### src/rtl/ps2_scan_decoder.sv
// PS/2 keyboard scan-code decoder: synchronise, deglitch, frame, and turn make codes into key strobes.
// Optional build macro TYPEMATIC_FILTER_EN suppresses typematic repeats of the held key.
module ps2_scan_decoder #(
    parameter int FILTER_LEN     = 8,
    parameter int TIMEOUT_CYCLES = 50000,
    parameter int STROBE_CYCLES  = 4
) (
    input  logic       clk,
    input  logic       reset,
    input  logic       ps2_clk,
    input  logic       ps2_data,
    output logic       key_strobe,
    output logic [7:0] key_code,
    output logic       key_extended,
    output logic       frame_err
);
    localparam int FW = $clog2(FILTER_LEN + 1);
    localparam int TW = $clog2(TIMEOUT_CYCLES + 1);
    localparam int SW = $clog2(STROBE_CYCLES + 1);

    typedef enum logic [1:0] {IDLE, DATA, PARITY, STOP} state_t;

    logic [1:0]    clk_s_q, dat_s_q;
    logic          filt_q, filt_d, fprev_q;
    logic [FW-1:0] fcnt_q, fcnt_d;
    state_t        state_q, state_d;
    logic [2:0]    bcnt_q, bcnt_d;
    logic [7:0]    shr_q, shr_d;
    logic          par_q, par_d;
    logic [TW-1:0] tcnt_q, tcnt_d;
    logic          ext_q, ext_d, brk_q, brk_d;
    logic [7:0]    code_q, code_d;
    logic          kext_q, kext_d;
    logic          err_q, err_d;
    logic [SW-1:0] scnt_q, scnt_d;
    logic          fall, dat;
`ifdef TYPEMATIC_FILTER_EN
    logic [8:0]    held_q, held_d;
    logic          hvld_q, hvld_d;
`endif

    assign dat          = dat_s_q[1];
    assign fall         = fprev_q & ~filt_q;
    assign key_strobe   = (scnt_q != '0);
    assign key_code     = code_q;
    assign key_extended = kext_q;
    assign frame_err    = err_q;

    // Filtered level flips only after FILTER_LEN consecutive disagreeing samples.
    always_comb begin
        filt_d = filt_q;
        fcnt_d = '0;
        if (clk_s_q[1] != filt_q) begin
            if (fcnt_q == FW'(FILTER_LEN - 1)) filt_d = ~filt_q;
            else fcnt_d = fcnt_q + 1'b1;
        end
    end

    always_comb begin
        state_d = state_q;
        bcnt_d  = bcnt_q;
        shr_d   = shr_q;
        par_d   = par_q;
        ext_d   = ext_q;
        brk_d   = brk_q;
        code_d  = code_q;
        kext_d  = kext_q;
        err_d   = 1'b0;
        scnt_d  = (scnt_q != '0) ? scnt_q - 1'b1 : scnt_q;
`ifdef TYPEMATIC_FILTER_EN
        held_d  = held_q;
        hvld_d  = hvld_q;
`endif
        if (state_q == IDLE || fall) tcnt_d = '0;
        else                         tcnt_d = tcnt_q + 1'b1;

        if (fall) begin
            case (state_q)
                IDLE: if (!dat) begin
                    state_d = DATA;
                    bcnt_d  = '0;
                end
                DATA: begin
                    shr_d  = {dat, shr_q[7:1]};
                    bcnt_d = bcnt_q + 1'b1;
                    if (bcnt_q == 3'd7) state_d = PARITY;
                end
                PARITY: begin
                    par_d   = dat;
                    state_d = STOP;
                end
                default: begin
                    state_d = IDLE;
                    if (!dat || !(^{shr_q, par_q})) begin
                        err_d = 1'b1;
                        ext_d = 1'b0;
                        brk_d = 1'b0;
                    end else if (shr_q == 8'hE0) begin
                        ext_d = 1'b1;
                    end else if (shr_q == 8'hF0) begin
                        brk_d = 1'b1;
                    end else if (brk_q) begin
                        ext_d = 1'b0;
                        brk_d = 1'b0;
`ifdef TYPEMATIC_FILTER_EN
                        if (hvld_q && held_q == {ext_q, shr_q}) hvld_d = 1'b0;
`endif
                    end else begin
                        ext_d = 1'b0;
                        brk_d = 1'b0;
`ifdef TYPEMATIC_FILTER_EN
                        if (!(hvld_q && held_q == {ext_q, shr_q})) begin
                            code_d = shr_q;
                            kext_d = ext_q;
                            scnt_d = SW'(STROBE_CYCLES);
                            held_d = {ext_q, shr_q};
                            hvld_d = 1'b1;
                        end
`else
                        code_d = shr_q;
                        kext_d = ext_q;
                        scnt_d = SW'(STROBE_CYCLES);
`endif
                    end
                end
            endcase
        end else if (state_q != IDLE && tcnt_q == TW'(TIMEOUT_CYCLES - 1)) begin
            state_d = IDLE;
            err_d   = 1'b1;
            ext_d   = 1'b0;
            brk_d   = 1'b0;
            tcnt_d  = '0;
        end
    end

    always_ff @(posedge clk or posedge reset) begin
        if (reset) begin
            clk_s_q <= 2'b11;
            dat_s_q <= 2'b11;
            filt_q  <= 1'b1;
            fprev_q <= 1'b1;
            fcnt_q  <= '0;
            state_q <= IDLE;
            bcnt_q  <= '0;
            shr_q   <= '0;
            par_q   <= 1'b0;
            tcnt_q  <= '0;
            ext_q   <= 1'b0;
            brk_q   <= 1'b0;
            code_q  <= '0;
            kext_q  <= 1'b0;
            err_q   <= 1'b0;
            scnt_q  <= '0;
`ifdef TYPEMATIC_FILTER_EN
            held_q  <= '0;
            hvld_q  <= 1'b0;
`endif
        end else begin
            clk_s_q <= {clk_s_q[0], ps2_clk};
            dat_s_q <= {dat_s_q[0], ps2_data};
            filt_q  <= filt_d;
            fprev_q <= filt_q;
            fcnt_q  <= fcnt_d;
            state_q <= state_d;
            bcnt_q  <= bcnt_d;
            shr_q   <= shr_d;
            par_q   <= par_d;
            tcnt_q  <= tcnt_d;
            ext_q   <= ext_d;
            brk_q   <= brk_d;
            code_q  <= code_d;
            kext_q  <= kext_d;
            err_q   <= err_d;
            scnt_q  <= scnt_d;
`ifdef TYPEMATIC_FILTER_EN
            held_q  <= held_d;
            hvld_q  <= hvld_d;
`endif
        end
    end
endmodule
### config.mk
export PLATFORM = ihp-sg13g2
export DESIGN_NAME = ps2_scan_decoder
export DESIGN_NICKNAME = d
export VERILOG_FILES = /design/src/rtl/ps2_scan_decoder.sv
export SDC_FILE = /design/constraint.sdc
export NUM_CORES = 1
export LEC_CHECK = 0
export ABC_CLOCK_PERIOD_IN_PS = 2700
export BUFFER_PORTS_ARGS = -buffer_cell sg13g2_buf_2
export CORE_AREA = 25 25 110 113
export CTS_BUF_LIST = sg13g2_buf_4 sg13g2_buf_8
export CTS_CLUSTER_DIAMETER = 50
export DETAILED_ROUTE_END_ITERATION = 16
export DIE_AREA = 0 0 135 138
export PLACE_DENSITY = 0.86
export SETUP_SLACK_MARGIN = 0.2
export SLEW_MARGIN = 25
export SYNTH_ARGS = -nofsm -noshare
export SYNTH_HDL_FRONTEND = slang
export SYNTH_SLANG_ARGS = --single-unit
### constraint.sdc
create_clock -name clk -period 2.7 [get_ports clk]
set_clock_uncertainty 0.1 [all_clocks]
set_input_delay 0.81 -clock clk [delete_from_list [all_inputs] [get_ports clk]]
set_output_delay 0.81 -clock clk [all_outputs]
set_load 0.02 [all_outputs]
==> results.json, run 1 <==
{
  "worstSetupPathType": "reg2out",
  "final_antenna_net_count": 0,
  "finalSetupViolCount": 0,
  "antenna_found_initial": 0,
  "die_h_um": 138,
  "fin_hold_ws_ns": 0.100,
  "pin_count": 15,
  "max_slew.worst_pin.slew_ns": 0.454,
  "synth_top_area_cell": "dfrbpq_1",
  "peakVddDrop_mv": 4.06,
  "cp-startpoint": "scnt_q[0]$_DFF_PP0_",
  "seq_power_share_pct": 71.9,
  "yosysMostFrequentCell": "dfrbpq_1",
  "cp.buffers_inverters": 2,
  "syn_area_per_cell_sq_um": 20.0,
  "min_path_type": "reg2reg",
  "netlist_instances": 227,
  "first_pass_iters": 4,
  "drv_fanout": 0,
  "reg2regPathDepth": 6,
  "rows": 22,
  "fillCellCount": 332,
  "wl_per_cell_um": 22.6,
  "clock_sinks": 55,
  "routed_wl_um": 5830,
  "intPower_uw": 1430,
  "cts_root_buf": "buf_4",
  "h-tree-depth": 3,
  "status": "finished, final reports clean",
  "power_density_nw_per_um2": 367,
  "slew_violations": 0,
  "postCtsSetupBuffers": 0,
  "critPathCapture": "key_strobe",
  "cpPeakStageDelay_ns": 0.21,
  "worstPathArrival_ns": 0.75,
  "clk_latency_ns": 0.23,
  "port_buffers": 14,
  "synthDistinctLibCells": 32,
  "die_x_um": 135,
  "critical_path_required_ns": 1.79,
  "worstReg2RegEnd": "key_code[6]$_DFFE_PP0P_",
  "syn_area_sq_um": 4540,
  "grt.overflow.total": 0,
  "p_sw_share_pct": 19.0,
  "holdBufCountCts": 0,
  "min_from": "clk_s_q[0]$_DFF_PP1_",
  "power_frac_comb_pct": 12.4,
  "yosys_most_used_dff": "dfrbpq_1",
  "cts_buffers": 9,
  "regArea_sq_um": 2690,
  "drive_gt1_share_pct": 12.0,
  "leakage_uw": 0.158,
  "fin_crit_ns": 1.66,
  "drt_iter0_markers": 79,
  "initial_core_util_pct": 64.6,
  "grt_start_max_net_pins": 9,
  "clk_path_buf_depth": 2,
  "switchingPower_uw": 336,
  "rsz0062_at_grt": "false",
  "synth_seq_cells": 55,
  "regToRegSetupSlack_ns": 1.08,
  "vias_per_cell": 6.10,
  "route.detailed.drc": 0,
  "cp-start-kind": "register",
  "relSlewSlack_pct": 81.9,
  "via_count": 1573,
  "grt_first_pass_wirelength_um": 9820,
  "synth_fp_nets": 231,
  "synth.top_cells.by_count": "55 x dfrbpq_1, 30 x nor2_1, 19 x xnor2_1",
  "hpwl_um": 4460,
  "clock_power_share_pct": 15.7,
  "slowest_stage": "dfrbpq_1",
  "layout.nets": 263,
  "period_share_pct": 61.6,
  "synth.yosys.warnings": 1,
  "fmax_mhz": 602,
  "synth_top_area_share_pct": 59.4,
  "hold_violations": 0,
  "regToRegStartpoint": "filt_q$_DFFE_PP1P_",
  "core_area_sq_um": 7030,
  "cp_num_cells": 3,
  "grt_pass1_vias": 1592,
  "endpoint_kind": "primary output",
  "area_growth_pct": 6.36,
  "path_clk_slew_ns": 0.05,
  "grt_util_all_layers_pct": 4.67,
  "cap_viol_max_count": 0,
  "tapCellCount": 0,
  "multi_input_comb_area_sq_um": 1700,
  "cts_resized": 0,
  "yosysSeqAreaShare_pct": 59.4,
  "cp_top_family": "flip-flops",
  "cp_max_fo": 5,
  "final.setup.tns_ns": 0,
  "p_total_uw": 1770,
  "gp_congestion": 0.488,
  "n_antenna_cell": 0,
  "die-area_sq_um": 18600,
  "cts_tree": "done",
  "cp_cell_sequence": "nor3_1 -> inv_1 -> buf_2",
  "ys_top_cells_by_area": "dfrbpq_1 59%, xnor2_1 6.1%, mux2_1 5.6%"
}
[placed cells by master (no fill, tap or decap)]
cell / n
a21oi_2: 1
nor2b_1: 1
buf_1: 11
nor4_1: 5
and2_1: 2
or4_1: 1
and4_1: 3
a22oi_1: 4
buf_2: 14
buf_4: 9
nor2_2: 1
nand2b_1: 4
nand2_1: 14
nand3b_1: 1
nor2_1: 30
o21ai_1: 8
mux2_1: 14
nor2b_2: 1
nand3_1: 9
and3_1: 2
xor2_1: 8
a21o_1: 3
nor4_2: 1
dfrbpq_1: 55
a21oi_1: 3
nor3_1: 8
nand4_1: 3
inv_1: 18
xnor2_1: 19
or2_1: 1
mux2_2: 4
[per-layer routing]
layer	share of wire [%]	routed length [um]	GRT usage [%]	up-vias
Metal5	0	0	0	-
Metal4	1.8	107	0	0
Metal3	43	2500	7.18	23
Metal2	55	3230	12.0	672
Metal1	-	-	-	878
[worst min path at each step]
stage,depth (start not counted),slack [ns],to
after floorplan,0,0.08,clk_s_q[1]$_DFF_PP1_
after global placement,0,0.08,dat_s_q[1]$_DFF_PP1_
after detailed placement,0,0.09,dat_s_q[1]$_DFF_PP1_
after CTS,0,0.10,dat_s_q[1]$_DFF_PP1_
after global routing,0,0.11,clk_s_q[1]$_DFF_PP1_
final,0,0.10,clk_s_q[1]$_DFF_PP1_
[area by class of cell]
cell class | count | area share (%)
clock inverter | 1 | 0.113
inverter | 17 | 1.92
multi-input combinational | 151 | 35.2
clock buffer | 9 | 2.71
sequential | 55 | 55.8
timing repair buffer | 25 | 4.29
[registers in the layout, indices dropped and copies added (netlist names)]
| register | flops |
|---|---|
| frame_err | 1 |
| bcnt_q | 3 |
| filt_q | 1 |
| brk_q | 1 |
| clk_s_q | 2 |
| fcnt_q | 4 |
| ext_q | 1 |
| scnt_q | 3 |
| key_code | 8 |
| fprev_q | 1 |
| dat_s_q | 2 |
| state_q | 2 |
| par_q | 1 |
| shr_q | 8 |
| tcnt_q | 16 |
| key_extended | 1 |
[cells by family after synthesis]
kind of cell           Yosys count  synth area share, %
flip-flops                      55                 59.4
AO/OA/AOI/OAI                   19                 4.32
AND/OR/NAND/NOR                 87                 17.1
multiplexers                    18                 7.36
buffers and inverters           21                 3.24
XOR/XNOR                        27                 8.64
[power groups by stage]
stage               combinational [uW]  sequential (uW)  clock, uW
CTS                                220             1270        286
detailed placement                 218             1290          0
finish                             220             1270        278
global route                       248             1280        315
floorplan                          175             1270          0
global placement                   214             1280          0
[per-stage QoR]
stage | instance area [sq um] | utilization, % | setup WS, ns | instances
after floorplan | 4540 | - | 0.619 | 227
after global routing | 4830 | 68.7 | 0.932 | 258
after detailed placement | 4690 | 66.8 | 0.922 | 248
after global placement | 4690 | 66.8 | 0.959 | 248
after CTS | 4830 | 68.7 | 1.02 | 258
final | 4830 | 68.7 | 1.04 | 258
(Power assumes the default switching activity.)
==> run 2: changes to the inputs <==
Settings changed: ABC_CLOCK_PERIOD_IN_PS 2700 to 1600, CORE_AREA 25 25 110 113 to 25 25 113 116, DIE_AREA 0 0 135 138 to 0 0 138 141, PLACE_DENSITY 0.86 to 0.81.
Clock period 2.7 ns to 1.6 ns, I/O delays scaled along.
==> run 2 against run 1 <==
Net effect: power up 71%; count of clock-buffer cells in the layout stayed put; utilization shrank 3.4 points; via count increased by 5.8%; global-route usage decreased by 0.094 points; sequential share of layout area shrank 1.3 points; critical path type is now reg2reg.
==> results.json, run 2 (synthesized netlist as in run 1, its figures left out) <==
{
  "h-tree-depth": 3,
  "grt_start_max_net_pins": 9,
  "peakVddDrop_mv": 5.82,
  "period_share_pct": 83.3,
  "area_growth_pct": 9.28,
  "antenna_found_initial": 0,
  "instances_no_fill": 268,
  "cp.buffers_inverters": 2,
  "dpl.cell_count": 251,
  "cp_cell_sequence": "nor3_1 -> and4_1 -> nor4_1 -> mux2_2 -> buf_4 -> buf_1 -> nor3_1",
  "cp-start-kind": "register",
  "die_h_um": 141,
  "endpoint_kind": "register",
  "hpwl_um": 4510,
  "drt_iter0_markers": 166,
  "via_count": 1665,
  "relSlewSlack_pct": 87.8,
  "final.setup.tns_ns": 0,
  "die-area_sq_um": 19500,
  "most-common-layout-cells": "49 x dfrbpq_1, 30 x nor2_1, 19 x xnor2_1, 19 x buf_2, 17 x inv_1",
  "cp_top_family": "simple AND/OR/NAND/NOR gates",
  "finalSetupViolCount": 0,
  "grt_first_pass_wirelength_um": 10300,
  "drive_gt1_share_pct": 17.9,
  "pre_cts_ws_ns": 0.135,
  "clock_sinks": 55,
  "final_antenna_net_count": 0,
  "wl_metal4_um": 174,
  "initial_core_util_pct": 59.7,
  "clk_latency_ns": 0.23,
  "fmax_mhz": 750,
  "top_register": "tcnt_q",
  "grt_util_all_layers_pct": 4.58,
  "cpMostUsedCell": "nor3_1",
  "rsz0062_at_grt": "false",
  "path_clk_slew_ns": 0.05,
  "layout.nets": 273,
  "cpPeakStageDelay_ns": 0.23,
  "worstPathArrival_ns": 1.32,
  "wirelength_metal2_um": 3470,
  "fillCellCount": 351,
  "worstSetupPathType": "reg2reg",
  "wl_per_cell_um": 23.1,
  "die_x_um": 138,
  "core_area_sq_um": 7600,
  "slowest_stage": "dfrbpq_1",
  "pin_count": 15,
  "power_density_nw_per_um2": 609,
  "min_path_type": "reg2reg",
  "largest_register_ffs": 16,
  "route.detailed.drc": 0,
  "first_pass_iters": 4,
  "multi_input_comb_area_sq_um": 1730,
  "status": "finished, final reports clean",
  "vias_per_cell": 6.21,
  "cp_max_fo": 8,
  "critical_path_required_ns": 1.59,
  "slew_violations": 0,
  "grt_pass1_vias": 1685,
  "grt.overflow.total": 0,
  "gp_congestion": 0.463,
  "holdBufCountCts": 0,
  "tapCellCount": 0,
  "port_buffers": 14,
  "setup_ws_ns": 0.267,
  "leakage_uw": 0.192,
  "cap_viol_max_count": 0,
  "max_slew.worst_pin.slew_ns": 0.306,
  "hold_violations": 0,
  "routed_wl_um": 6200,
  "cts_root_buf": "buf_4",
  "rows": 23,
  "clk_path_buf_depth": 2,
  "fin_crit_ns": 1.33,
  "fin_hold_ws_ns": 0.0995,
  "n_antenna_cell": 0,
  "wl_metal3_um": 2560,
  "regArea_sq_um": 2710,
  "drv_fanout": 0,
  "cts_buffers": 9,
  "final_common_cell": "dfrbpq_1",
  "cts_tree": "done"
}
run 2: worst paths after layout:
| path | from | slack (ns) | end | cells after the start |
|---|---|---|---|---|
| max reg2reg | shr_q[0]$_DFFE_PP0P_ | 0.27 | scnt_q[0]$_DFF_PP0_ | 7 |
| min reg2reg | dat_s_q[0]$_DFF_PP1_ | 0.1 | dat_s_q[1]$_DFF_PP1_ | 0 |
| min in group asynchronous | reset | 0.41 | tcnt_q[4]$_DFF_PP0_ | 2 |
| max | shr_q[0]$_DFFE_PP0P_ | 0.27 | scnt_q[0]$_DFF_PP0_ | 7 |
| max in group asynchronous | reset | 0.63 | key_code[3]$_DFFE_PP0P_ | 4 |
| min | dat_s_q[0]$_DFF_PP1_ | 0.1 | dat_s_q[1]$_DFF_PP1_ | 0 |
run 2: metal layers:
layer / GRT usage [%] / share of wire [%]
Metal2: 12.2 / 56
Metal3: 6.66 / 41
Metal4: 0.118 / 2.8
Metal5: 0 / 0
run 2: timing repair:
item	CTS	global route
hold endpoints to repair	0	0
pin swaps	1	8
setup buffers	2	5
resized for setup	2	10
endpoints found under the setup margin	11	15
run 2: area by class of cell:
| class | instances | area share, % |
|---|---|---|
| clock buffers | 9 | 2.63 |
| clock inverters | 1 | 0.110 |
| inverters | 17 | 1.90 |
| multi-input cells | 151 | 34.8 |
| flip-flops and latches | 55 | 54.6 |
| repair buffers | 35 | 5.96 |
run 2: report_power, final:
part	internal, uW	switching, uW
clock	209	267
sequential	2050	92.2
combinational	177	220
total	2440	580
run 2: stage by stage:
step	utilization [%]	total power [uW]	cell area, sq um
after global routing	65.3	3140	4960
after floorplan	-	2440	4540
final	65.3	3020	4960
after CTS	64.3	3020	4880
after global placement	62.2	2520	4720
after detailed placement	62.2	2540	4720
